--- config.mk ---
export PLATFORM = asap7
export DESIGN_NAME = ysyx_22040931_load_unit
export DESIGN_NICKNAME = d
export VERILOG_FILES = /design/src/rtl/ysyx_22040931_load_unit.sv
export SDC_FILE = /design/constraint.sdc
export NUM_CORES = 1
export LEC_CHECK = 0
export BUFFER_PORTS_ARGS = -buffer_cell BUFx2_ASAP7_75t_R
export CAP_MARGIN = 20
export CORE_MARGIN = 2
export CORE_UTILIZATION = 35
export CORNER = WC
export DETAILED_ROUTE_END_ITERATION = 12
export PLACE_DENSITY = 0.7
export SETUP_SLACK_MARGIN = 5.0
export SLEW_MARGIN = 20
export SYNTH_ARGS = -nofsm -noshare
export SYNTH_HDL_FRONTEND = slang
export SYNTH_SLANG_ARGS = --single-unit
--- constraint.sdc ---
# times in ps, capacitances in fF
create_clock -name clk -period 450 [get_ports clk]
set_input_delay 90 -clock clk [delete_from_list [all_inputs] [get_ports clk]]
set_output_delay 90 -clock clk [all_outputs]
set_load 1 [all_outputs]
--- src/rtl/ysyx_22040931_load_unit.sv ---
// ysyx_22040931_load_unit: load/writeback-path unit between execute and writeback.
// Issues one aligned 64-bit bus read per load, then extracts and sign/zero
// extends the addressed byte/half/word/dword. Non-load ops (MNO) pass the ALU
// result straight through. One op in flight at a time.
//
// Ports:
//   clk, rst_n                          clock, async active-low reset
//   in_valid/in_ready, in_addr,
//   in_memrop, in_rd                    upstream op handshake and payload
//   rreq_valid/rreq_ready, rreq_addr    bus read request (dword aligned)
//   rresp_valid, rresp_data, rresp_err  bus read response
//   out_valid/out_ready, out_data,
//   out_rd, out_fault                   writeback handshake and result
//
// Build option: YSYX_22040931_LOAD_MISALIGN_EN
//   defined   -> misaligned loads complete with out_fault=1, out_data=0, no bus access
//   undefined -> low address bits below the access size are dropped (natural alignment)
module ysyx_22040931_load_unit #(
  parameter int unsigned AW = 64,
  parameter int unsigned DW = 64
) (
  input  logic          clk,
  input  logic          rst_n,
  input  logic          in_valid,
  output logic          in_ready,
  input  logic [AW-1:0] in_addr,
  input  logic [2:0]    in_memrop,
  input  logic [4:0]    in_rd,
  output logic          rreq_valid,
  input  logic          rreq_ready,
  output logic [AW-1:0] rreq_addr,
  input  logic          rresp_valid,
  input  logic [DW-1:0] rresp_data,
  input  logic          rresp_err,
  output logic          out_valid,
  input  logic          out_ready,
  output logic [DW-1:0] out_data,
  output logic [4:0]    out_rd,
  output logic          out_fault
);

  localparam logic [2:0] MNO = 3'b000;

  typedef enum logic [1:0] {S_IDLE, S_REQ, S_WAIT, S_DONE} state_t;

  state_t        r_state, w_state_nxt;
  logic [AW-1:0] r_addr, w_addr_nxt;
  logic [2:0]    r_memrop, w_memrop_nxt;
  logic [4:0]    r_rd, w_rd_nxt;
  logic [DW-1:0] r_data, w_data_nxt;
  logic          r_fault, w_fault_nxt;
  logic          r_in_ready, r_rreq_valid, r_out_valid;

  // Address bits that must be zero for the access size of op.
  function automatic logic [2:0] f_lsb_mask(input logic [2:0] op);
    case (op)
      3'b010, 3'b110: f_lsb_mask = 3'b001;
      3'b011, 3'b111: f_lsb_mask = 3'b011;
      3'b100:         f_lsb_mask = 3'b111;
      default:        f_lsb_mask = 3'b000;
    endcase
  endfunction

  // Select the addressed lane of the returned dword and extend it.
  function automatic logic [63:0] f_extract(input logic [2:0] op, input logic [2:0] off,
                                            input logic [63:0] d);
    logic [7:0]  b;
    logic [15:0] h;
    logic [31:0] w;
    b = d[{off, 3'b000} +: 8];
    h = d[{off[2:1], 4'b0000} +: 16];
    w = off[2] ? d[63:32] : d[31:0];
    case (op)
      3'b001:  f_extract = {{56{b[7]}}, b};
      3'b101:  f_extract = {56'd0, b};
      3'b010:  f_extract = {{48{h[15]}}, h};
      3'b110:  f_extract = {48'd0, h};
      3'b011:  f_extract = {{32{w[31]}}, w};
      3'b111:  f_extract = {32'd0, w};
      default: f_extract = d;
    endcase
  endfunction

  // Next-state and payload capture.
  always_comb begin
    w_state_nxt  = r_state;
    w_addr_nxt   = r_addr;
    w_memrop_nxt = r_memrop;
    w_rd_nxt     = r_rd;
    w_data_nxt   = r_data;
    w_fault_nxt  = r_fault;
    case (r_state)
      S_IDLE: begin
        if (in_valid) begin
          w_memrop_nxt = in_memrop;
          w_rd_nxt     = in_rd;
          if (in_memrop == MNO) begin
            w_addr_nxt  = in_addr;
            w_data_nxt  = DW'(in_addr);
            w_fault_nxt = 1'b0;
            w_state_nxt = S_DONE;
          end
`ifdef YSYX_22040931_LOAD_MISALIGN_EN
          else if (|(in_addr[2:0] & f_lsb_mask(in_memrop))) begin
            w_addr_nxt  = in_addr;
            w_data_nxt  = '0;
            w_fault_nxt = 1'b1;
            w_state_nxt = S_DONE;
          end
`endif
          else begin
            // Masking is a no-op for aligned loads; otherwise it forces natural alignment.
            w_addr_nxt  = in_addr & ~AW'(f_lsb_mask(in_memrop));
            w_state_nxt = S_REQ;
          end
        end
      end
      S_REQ: begin
        if (rreq_ready) w_state_nxt = S_WAIT;
      end
      S_WAIT: begin
        if (rresp_valid) begin
          w_fault_nxt = rresp_err;
          w_data_nxt  = rresp_err ? '0 : DW'(f_extract(r_memrop, r_addr[2:0], 64'(rresp_data)));
          w_state_nxt = S_DONE;
        end
      end
      S_DONE: begin
        if (out_ready) w_state_nxt = S_IDLE;
      end
      default: w_state_nxt = S_IDLE;
    endcase
  end

  // State, payload and registered handshake flags.
  always_ff @(posedge clk or negedge rst_n) begin
    if (!rst_n) begin
      r_state      <= S_IDLE;
      r_addr       <= '0;
      r_memrop     <= '0;
      r_rd         <= '0;
      r_data       <= '0;
      r_fault      <= 1'b0;
      r_in_ready   <= 1'b1;
      r_rreq_valid <= 1'b0;
      r_out_valid  <= 1'b0;
    end else begin
      r_state      <= w_state_nxt;
      r_addr       <= w_addr_nxt;
      r_memrop     <= w_memrop_nxt;
      r_rd         <= w_rd_nxt;
      r_data       <= w_data_nxt;
      r_fault      <= w_fault_nxt;
      r_in_ready   <= (w_state_nxt == S_IDLE);
      r_rreq_valid <= (w_state_nxt == S_REQ);
      r_out_valid  <= (w_state_nxt == S_DONE);
    end
  end

  assign in_ready   = r_in_ready;
  assign rreq_valid = r_rreq_valid;
  assign rreq_addr  = {r_addr[AW-1:3], 3'b000};
  assign out_valid  = r_out_valid;
  assign out_data   = r_data;
  assign out_rd     = r_rd;
  assign out_fault  = r_fault;

endmodule

# Word-level counts from Yosys, hierarchy flattened

Cells that the tools add are included.

Flip-flop bits (word level): 142
Output and inout bits: 137
Logic and storage cells: 62

Equality and inequality tests: 19
Shift operators: 2
Mux-type cells: 22
Bitwise gates (word level): 2
Reductions and logical operators: 8

Operator list:

| kind                                                                  | number |
|---|---|
| 64-bit one-hot mux with 6 select lines                                | 1 |
| 64-bit two-way mux                                                    | 5 |
| 64-bit one-hot mux with 2 select lines                                | 1 |
| 64-bit bitwise AND                                                    | 1 |
| 3-bit inverter with 64-bit output                                     | 1 |
| 64-bit by 7-bit indexed part select with 16-bit output                | 1 |
| 64-bit by 7-bit indexed part select with 8-bit output                 | 1 |
| 32-bit two-way mux                                                    | 1 |
| 3-bit equality test, second input constant                            | 6 |
| 3-bit by 2-bit equality test with 1-bit output, second input constant | 4 |
| 2-bit two-way mux                                                     | 5 |
| 3-bit two-way mux                                                     | 3 |
| 3-bit one-hot mux with 3 select lines                                 | 1 |
| 2-bit one-hot mux with 4 select lines                                 | 1 |
| 2-bit equality test, second input constant                            | 3 |
| 2-bit != test, second input constant                                  | 3 |
| 2-bit by 1-bit equality test with 1-bit output, second input constant | 2 |
| 2-bit zero test                                                       | 2 |
| 4-bit AND reduction                                                   | 1 |
| 2-bit OR reduction                                                    | 2 |
| 3-bit by 1-bit equality test with 1-bit output, second input constant | 1 |
| 3-bit zero test                                                       | 1 |
| 1-bit two-way mux                                                     | 3 |
| 1-bit one-hot mux with 2 select lines                                 | 1 |
| other kinds (2)                                                       | 2 |

# Depth between registers and ports, before layout

Gate-level depths: netlist of the first run.

Depth in word-level cells: 9
Gate-level depth with buffers: 9
Gate-level depth less buffers: 6

# Worst setup path after synthesis of the first run

Ideal clock, no wire load.

Kind: register to register
From: register r_addr[1]
To: register r_data[23] (netlist: out_data[23])
Library setup time: 13.8 ps
Arrival time: 454.2 ps
Slack: -18.0 ps
Cell stages (with the launch flop): 9
Buffers on the path: 2
Clock period less this slack: 468.0 ps
Path through: DFFASRHQNx1 -> INVx2 -> BUFx3 -> AO211x2 -> OA211x2 -> AO21x2 -> BUFx6f -> AO221x1 -> AO222x2

Word-level cells in the longest chain between the ends: 5
Elaborated cells on any way between the ends: 6
Classes of those cells: 2 x shift; 4 x mux

Ends and longest elaborated chain:

| element                                                                                                                         | line   | source |
|---|---|---|
| from (decl)                                                                                                                     | 47     | `logic [AW-1:0] r_addr, w_addr_nxt;` |
| from (signal assigned)                                                                                                          | 149    | `r_addr <= w_addr_nxt;` |
| 64-bit by 7-bit indexed part select with 16-bit output or 64-bit by 7-bit indexed part select with 8-bit output (tied branches) | 71, 70 |  |
| 64-bit one-hot mux with 6 select lines (*)                                                                                      | 73     | `case (op)` |
| 64-bit two-way mux (*)                                                                                                          | 124    | `w_data_nxt = rresp_err ? '0 : DW'(f_extract(r_memrop, r_addr[2:0], 64'(rresp_data)));` |
| 64-bit two-way mux (*)                                                                                                          | 122    | `if (rresp_valid) begin` |
| 64-bit one-hot mux with 2 select lines (*)                                                                                      | 92     | `case (r_state)` |
| to (signal assigned)                                                                                                            | 152    | `r_data <= w_data_nxt;` |
| to (decl)                                                                                                                       | 50     | `logic [DW-1:0] r_data, w_data_nxt;` |

Every way passes the cells marked *; elsewhere a longest branch is shown, timed or not. The select of a mux whose other input is x is not followed.
A chain may end at the register's enable or synchronous reset.

# Worst setup path after layout of the first run

From: register r_addr[2]
To: register r_data[22] (netlist: out_data[22])

Word-level cells in the longest chain between the ends: 5
Elaborated cells on any way between the ends: 7
Classes of those cells: 2 x shift; 5 x mux

Ends and longest elaborated chain:

| element                                                                        | line | source |
|---|---|---|
| 64-bit by 7-bit indexed part select with 16-bit output (tied with other cells) | 71   | `h = d[{off[2:1], 4'b0000} +: 16];` |
| 64-bit one-hot mux with 6 select lines (*)                                     | 73   |  |
| 64-bit two-way mux (*)                                                         | 124  |  |
| 64-bit two-way mux (*)                                                         | 122  |  |
| 64-bit one-hot mux with 2 select lines (*)                                     | 92   |  |

Marked as above.

==> results of run 1 <==
-- logic make-up after synthesis --
| kind of cell | synth area share [%] |
|---|---|
| other cells | 0.0695 |
| flops | 42.8 |
| simple gates | 12.6 |
| compound gates | 30.5 |
| buf+inv | 14.0 |
-- cell usage in the layout, fill, tap and decap left out, drive strengths merged, types with 7 or more instances in the layout --
cell       Yosys  final
OA21          10     10
AND2         123    124
BUF          141    379
OAI21          7      7
NAND2         27     27
OA211         33     33
OR3           15     15
AO21         195    196
INV          161    169
OA222         32     32
AO222         28     28
AND3           8      8
TIEHI          1    142
DFFASRHQN    142    142
AO221         19     19
-- registers in the layout, summed over array words and instances (netlist names) --
signal      cells
rreq_valid      1
out_data       64
out_fault       1
r_memrop        3
r_state         2
in_ready        1
out_valid       1
out_rd          5
r_addr         64
-- routing by layer --
| layer | share of wire (%) | vias up |
|---|---|---|
| M1 | - | 3847 |
| M2 | 34 | 5921 |
| M3 | 41 | 1070 |
| M4 | 17 | 193 |
| M5 | 7.8 | 0 |
| M6 | 0 | 0 |
| M7 | 0 | - |
-- timing repair --
item,CTS,global route
endpoints found under the hold margin,51,2
hold buffers,6,2
endpoints found under the setup margin,65,65
pin swaps,23,19
setup buffers,11,5
cloned,3,1
resized for setup,28,15
-- report_power, final --
| group | internal, mW | switching [mW] |
|---|---|---|
| logic | 0.566 | 0.517 |
| registers | 0.487 | 0.0491 |
| clock network | 0.168 | 0.119 |
-- stage by stage --
step	instance area (µm²)	setup WS, ps	setup TNS [ps]	total power, mW	hold WS (ps)
after global routing	160	-34.4	-1330	1.98	0.731
after floorplan	132	-13.9	-453	1.36	47.2
after CTS	159	-23.3	-752	1.89	2.25
final	160	-29.6	-1081	1.91	10.4
after detailed placement	151	-25.9	-970	1.57	102
after global placement	151	-18.0	-739	1.56	102
-- how the worst max path moves through the flow --
stage | startpoint | endpoint
final | r_addr[2]$_DFFE_PN0P_ | out_data[22]$_DFFE_PN0P_
after global placement | r_addr[2]$_DFFE_PN0P_ | out_data[26]$_DFFE_PN0P_
after global routing | r_addr[2]$_DFFE_PN0P_ | out_data[22]$_DFFE_PN0P_
after detailed placement | r_addr[2]$_DFFE_PN0P_ | out_data[22]$_DFFE_PN0P_
after CTS | r_addr[2]$_DFFE_PN0P_ | out_data[22]$_DFFE_PN0P_
after floorplan | r_addr[1]$_DFFE_PN0P_ | out_data[23]$_DFFE_PN0P_
-- final cells by class --
type,instances,share of cell area [%]
clock buffers,24,2.85
repair buffers,355,17.5
flip-flops and latches,142,33.7
clock inverters,8,0.392
multi-input cells,522,34.6
tie cells,145,3.97
well taps,138,2.52
inverters,161,4.44
==> results.yml, run 1 <==
outcome:
  status: "finished with violations"
  violations: "setup timing"
yosys:
  synth_warnings: 1
  yosysMostFrequentCell: "AO21x1"
  ys.flop_type: "DFFASRHQNx1"
  synth_top_area_share_pct: 42.8
  synth_area_leader_cell: "DFFASRHQNx1"
  async_flop_share_pct: 100
  synth_seq_area_share_pct: 42.8
  synth_area_leaders: "DFFASRHQNx1, AO21x1, AND2x2"
  synthCells: 966
  synth-seq-cells: 142
  yosysUniqueCellTypes: 29
  netlist_top_cells_count: "AO21x1, INVx1, DFFASRHQNx1"
  avgSynthCellArea_um2: 0.130
  netlist_area_um2: 126
setup_path:
  cp_num_cells: 7
  arrival_ps: 592
  r2r_start: "r_addr[2]$_DFFE_PN0P_"
  crit_path_start_kind: "flop"
  crit_family: "compound AO/OA/AOI/OAI gates"
  r2r_end: "out_data[22]$_DFFE_PN0P_"
  cp.buffers_inverters: 1
  r2r_slack_ps: -30
  critPathSlowestCell: "DFFASRHQNx1"
  setup.worst_path.end_class: "flop"
  critPathMostFrequentCell: "AO21x2"
  cp_max_fo: 7
  critPathMaxStageDelay_ps: 121
  setup.worst_path.class: "reg -> reg"
  worstPathCellList: "AND2x4 -> AO21x2 -> OA221x2 -> AO21x2 -> BUFx6f -> AO221x1 -> AO222x2"
  reg2regPathDepth: 7
  worstPathRequired_ps: 562
timing:
  maxSlewViolCount: 0
  hold_violations: 0
  relSlewSlack_pct: 40.6
  worst_slack_ps: -29.6
  fin_crit_ps: 480
  worstMarginPinSlew_ps: 190
  period_share_pct: 107
  setup_viol: 49
  rsz0062_at_grt: "yes"
  max_freq_ghz: 2.09
  fin_skew_ps: 7.67
drt:
  drc: 0
  first_iter_violations: 308
  via_per_inst: 7.38
  wl_per_cell_um: 2.81
  ant_nets: 0
  drtPass1Iterations: 5
  route.m4.wl_um: 702
  dr_wl_m3_um: 1740
  dr_total_vias: 11000
  routedLengthm2_um: 1430
  wl_um: 4200
clock_tree:
  htreeDepth: 4
  cts_root_buf: "BUFx4"
  cts_buffers: 17
  numClockSinks: 142
  clock_latency_ps: 126
  cts_buffer_depth: 2
  clk_pin_slew_worst_paths_ps: 23
  cts_tree: "built"
die:
  die_h_um: 23.0
  start_util_pct: 35.7
  ios: 280
  rows: 69
  core-area_um2: 352
  dieArea_um2: 527
  die_w_um: 23.0
layout:
  fillerInstances: 1845
  antenna_cells: 0
  layout.nets: 1487
  area_growth_pct: 26.9
  drive_gt1_share_pct: 46.8
  ff_latch_area_um2: 53.8
  final_util_pct: 45.4
  stdcell_count: 1495
  multi_input_area_um2: 55.3
placement:
  dp.cells: 1436
  dpl.hpwl_um: 3310
  place_congestion: 0.609
  portBuffers: 276
global_routing:
  first_global_vias: 9741
  grt.busiest_layer: "M2"
  grt_start_max_net_pins: 75
  m4_usage_pct: 5.45
  grt-ovfl-total: 0
  grt_use_m2_pct: 19.9
  grt_pass1_wl_um: 5990
  track_usage_pct: 9.26
  grt_use_m3_pct: 16.1
power:
  power_leakage_nw: 1660
  peakVddDrop_v: 0.00423
  power.density_nw_per_um2: 11900
worst_hold_path:
  hold_start: "in_addr[23]"
  hold-path-cell-count: 2
  worstHoldEndpoint: "out_data[23]$_DFFE_PN0P_"
  hold_path.class: "in -> reg"
flow_run:
  max_cap_viol_count: 0
No activity file was read; power rests on OpenSTA's default activity.
==> run 2: changes to the inputs <==
CAP_MARGIN = not set   (was 20)
CORE_ASPECT_RATIO = 1.2   (was not set)
CTS_CLUSTER_DIAMETER = 50   (was not set)
==> results.yml, run 2 (same netlist as run 1, synthesis figures left out) <==
placement:
  portBuffers: 276
  dp.cells: 1454
  place_area_um2: 151
  place_congestion: 0.599
  dpl.hpwl_um: 3370
die:
  die_h_um: 24.8
  die_w_um: 21.3
  dieArea_um2: 528
  ios: 280
  rows: 76
  core-area_um2: 353
  start_util_pct: 35.6
layout:
  stdcell_count: 1511
  final_common_cell: "BUFx2"
  post-route-cell-area_um2: 159
  layout.nets: 1489
  final_util_pct: 45.0
  multi_input_area_um2: 54.5
  drive_gt1_share_pct: 46.9
  ff_latch_area_um2: 53.8
  layout_common_cells: "BUFx2, AO21x1, INVx1, DFFASRHQNx1, TIEHIx1"
  antenna_cells: 0
  area_growth_pct: 26.4
  fillerInstances: 1825
setup_path:
  setup.worst_path.end_class: "flop"
  critPathMaxStageDelay_ps: 127
  reg2regPathDepth: 7
  critPathSlowestCell: "DFFASRHQNx1"
  arrival_ps: 609
  crit_path_start_kind: "flop"
  worstPathCellList: "AND2x2 -> AO21x1 -> OA221x2 -> AO21x2 -> BUFx3 -> AO221x1 -> AO222x2"
  worstPathRequired_ps: 569
  setup.worst_path.class: "reg -> reg"
  critPathLaunch: "r_addr[2]$_DFFE_PN0P_"
  cp-endpoint: "out_data[26]$_DFFE_PN0P_"
  r2r_end: "out_data[26]$_DFFE_PN0P_"
  r2r_start: "r_addr[2]$_DFFE_PN0P_"
  r2r_slack_ps: -40
  cp_max_fo: 8
timing:
  maxSlewViolCount: 0
  fin_crit_ps: 490
  relSlewSlack_pct: 40.0
  max_freq_ghz: 2.04
  fin_skew_ps: 6.77
  rsz0062_at_grt: "yes"
  worstMarginPinSlew_ps: 192
  period_share_pct: 109
  hold_violations: 0
  worst_slack_ps: -39.8
  setup_viol: 63
  setup_tns_ps: -1695
global_routing:
  track_usage_pct: 9.53
  grt_use_m2_pct: 18.9
  grt_start_max_net_pins: 75
  grt-ovfl-total: 0
  grt_pass1_wl_um: 6100
  first_global_vias: 9837
  m4_usage_pct: 4.89
  grt.busiest_layer: "M2"
  grt_use_m3_pct: 18.5
clock_tree:
  numClockSinks: 142
  cts_root_buf: "BUFx4"
  htreeDepth: 4
  cts_buffer_depth: 2
  clock_latency_ps: 127
  cts_tree: "built"
  cts_buffers: 17
  clk_pin_slew_worst_paths_ps: 24
power:
  peakVddDrop_v: 0.00364
  power.density_nw_per_um2: 11800
  power_leakage_nw: 1620
drt:
  drc: 0
  ant_nets: 0
  first_iter_violations: 264
  via_per_inst: 7.28
  dr_total_vias: 11000
  wl_per_cell_um: 2.85
  drtPass1Iterations: 4
  wl_um: 4300
worst_hold_path:
  hold_path.class: "in -> reg"
outcome:
  violations: "setup timing"
  status: "finished with violations"
flow_run:
  max_cap_viol_count: 0
-- run 2: cell count changes in the layout (fill, tap and decap cells not counted), sizes merged --
cell | previous run | this run
AND2 | 124 | 123
BUF | 379 | 380
CKINVDC | 0 | 1
INV | 169 | 170
-- run 2: report_power, final --
| part | switching, mW | leakage [nW] | internal (mW) |
|---|---|---|---|
| Sequential | 0.0503 | 328 | 0.487 |
| Combinational | 0.511 | 1200 | 0.543 |
| Clock | 0.127 | 101 | 0.160 |
-- run 2: critical path, delay by kind of cell, from the launching register on --
family          cells  cell delay (ps)
flops               1              127
buf+inv             1               42
compound gates      5              254
simple gates        1               56
-- run 2: area by class of cell --
type,instances,area share (%)
inverter,161,4.46
tap,152,2.79
timing repair buffer,358,17.3
clock buffer,22,2.64
sequential,142,33.8
tie,145,3.99
clock inverter,10,0.715
multi-input combinational,521,34.3
-- run 2: how the worst min path moves through the flow --
stage	from	to	slack, ps	depth (start not counted)
3_3_place_gp	r_addr[20]$_DFFE_PN0P_	r_addr[20]$_DFFE_PN0P_	102	2
4_1_cts	in_addr[26]	out_data[26]$_DFFE_PN0P_	0.4	2
6_report	in_addr[27]	out_data[27]$_DFFE_PN0P_	10	2
3_5_place_dp	r_addr[21]$_DFFE_PN0P_	r_addr[21]$_DFFE_PN0P_	102	2
2_1_floorplan	rst_n	in_ready$_DFF_PN1_	47	0
5_1_grt	in_addr[27]	out_data[27]$_DFFE_PN0P_	0.6	2
-- run 2: what timing repair did --
action,in CTS,in global routing
gates resized for setup,7,5
hold buffers,10,8
setup buffers,4,0
cloned,2,1
pin swaps,6,1
endpoints found under the setup margin,64,65
endpoints found under the hold margin,64,8
-- run 2: metrics by stage --
step           worst slack [ps]  hold WS (ps)  total power [mW]
2_1_floorplan             -13.9          47.2              1.36
3_3_place_gp              -23.4           102              1.56
3_5_place_dp              -30.4           102              1.58
4_1_cts                   -30.7         0.400              1.88
5_1_grt                   -43.3         0.649              1.95
6_report                  -39.8          9.62              1.88
-- run 2: routing by layer --
metal	up-vias	wire [µm]
M2	6025	1390
M1	3850	-
M6	0	0
M5	2	327
M4	187	605
M3	930	1980
M7	-	0
==> run 3: changes to the inputs <==
PLACE_DENSITY = 0.68   (was 0.7)
clock period = 585 ps   (was 450 ps; I/O delays follow)
==> results.yml, run 3 (same netlist as run 1, synthesis figures left out) <==
outcome:
  status: "complete, no violations"
setup_path:
  crit_path_start_kind: "flop"
  r2r_end: "out_data[59]$_DFFE_PN0P_"
  arrival_ps: 636
  worstPathCellList: "INVx2 -> AO211x2 -> OA211x2 -> AO21x2 -> AO21x2 -> OA222x2"
  r2r_start: "r_addr[1]$_DFFE_PN0P_"
  setup.worst_path.end_class: "flop"
  cp_max_fo: 32
  reg2regPathDepth: 6
  cp.buffers_inverters: 1
  r2r_slack_ps: 45
  crit_family: "compound AO/OA/AOI/OAI gates"
  worstPathRequired_ps: 681
  critPathSlowestCell: "DFFASRHQNx1"
  critPathMaxStageDelay_ps: 134
  critPathMostFrequentCell: "AO21x2"
  setup.worst_path.class: "reg -> reg"
worst_hold_path:
  hold_path.class: "in -> async"
drt:
  drc: 0
  wl_per_cell_um: 2.85
  dr_total_vias: 10700
  first_iter_violations: 316
  wl_um: 4150
  ant_nets: 0
  drtPass1Iterations: 4
  via_per_inst: 7.36
clock_tree:
  htreeDepth: 4
  postCtsSetupBuffers: 0
  clk_pin_slew_worst_paths_ps: 26
  cts_root_buf: "BUFx4"
  cts_tree: "built"
  clock_latency_ps: 128
  cts_buffer_depth: 2
  numClockSinks: 142
  cts_buffers: 17
placement:
  place_area_um2: 149
  place_congestion: 0.593
  dpl.hpwl_um: 3310
  pre_cts_slack_ps: 55.1
  dp.cells: 1424
  portBuffers: 276
power:
  power_leakage_nw: 1520
  power.density_nw_per_um2: 9090
  p_sw_share_pct: 37.1
  seq_power_share_pct: 29.7
  peakVddDrop_v: 0.00221
  p_sw_uw: 520
  p_int_uw: 880
  p_comb_share_pct: 54.8
  p_clk_share_pct: 15.5
timing:
  worst_slack_ps: 44.9
  setup_tns_ps: 0
  fin_crit_ps: 540
  hold-worst-slack_ps: 21.9
  max_freq_ghz: 1.85
  worstMarginPinSlew_ps: 201
  rsz0062_at_grt: "no"
  fin_skew_ps: 8.02
  setup_viol: 0
  relSlewSlack_pct: 37.2
  period_share_pct: 92.3
  maxSlewViolCount: 0
  hold_violations: 0
die:
  dieArea_um2: 528
  start_util_pct: 35.6
  core-area_um2: 353
  ios: 280
  rows: 76
  die_w_um: 21.3
  die_h_um: 24.8
layout:
  antenna_cells: 0
  post-route-cell-area_um2: 154
  fillerInstances: 1864
  drive_gt1_share_pct: 44.4
  final_common_cell: "BUFx2"
  layout.nets: 1435
  area_growth_pct: 22.4
  stdcell_count: 1457
  layout_common_cells: "BUFx2, AO21x1, INVx1, DFFASRHQNx1, TIEHIx1"
global_routing:
  grt_pass1_wl_um: 5890
  grt_start_max_net_pins: 75
  track_usage_pct: 9.18
  first_global_vias: 9623
  grt-ovfl-total: 0
flow_run:
  max_cap_viol_count: 0
==> run 3: routing by layer <==
layer / track usage, % / vias up / wire [µm]
M3: 16.8 / 890 / 1810
M1: - / 3740 / -
M7: 0 / - / 0
M4: 4.23 / 209 / 512
M2: 19.1 / 5888 / 1460
M6: 0 / 0 / 0
M5: 5.37 / 0 / 372
==> run 3: power groups by stage <==
stage	registers, mW	logic (mW)	clock network (mW)
floorplan	0.413	0.627	0
global placement	0.420	0.754	0
detailed placement	0.422	0.769	0
CTS	0.417	0.771	0.220
global route	0.422	0.806	0.227
finish	0.417	0.768	0.217
==> run 3: area by class of cell <==
| type | count | area [µm²] | share of cell area [%] |
|---|---|---|---|
| multi-input combinational | 520 | 54.3 | 35.3 |
| sequential | 142 | 53.8 | 34.9 |
| timing repair buffer | 305 | 22.8 | 14.8 |
| inverter | 161 | 7.07 | 4.59 |
| tie | 145 | 6.34 | 4.12 |
| tap | 152 | 4.43 | 2.88 |
| clock buffer | 19 | 3.75 | 2.43 |
| clock inverter | 13 | 1.50 | 0.974 |
==> run 3: what timing repair did <==
| item | in CTS | in global routing |
|---|---|---|
| endpoints found under the hold margin | 0 | 4 |
| hold buffers | 0 | 1 |
| resized for setup | 0 | 0 |
==> run 3: metrics by stage <==
step / util (%) / total power, mW
after floorplan: - / 1.04
after global placement: 42.0 / 1.17
after detailed placement: 42.1 / 1.19
after CTS: 43.6 / 1.41
after global routing: 43.6 / 1.46
final: 43.6 / 1.40
==> run 3: how the worst max path moves through the flow <==
stage / slack (ps) / cells past startpoint / from / to
2_1_floorplan: 117 / 8 / r_addr[1]$_DFFE_PN0P_ / out_data[23]$_DFFE_PN0P_
3_3_place_gp: 63 / 6 / r_addr[1]$_DFFE_PN0P_ / out_data[61]$_DFFE_PN0P_
3_5_place_dp: 55 / 6 / r_addr[1]$_DFFE_PN0P_ / out_data[51]$_DFFE_PN0P_
4_1_cts: 50 / 6 / r_addr[1]$_DFFE_PN0P_ / out_data[54]$_DFFE_PN0P_
5_1_grt: 29 / 6 / r_addr[1]$_DFFE_PN0P_ / out_data[59]$_DFFE_PN0P_
6_report: 45 / 6 / r_addr[1]$_DFFE_PN0P_ / out_data[59]$_DFFE_PN0P_
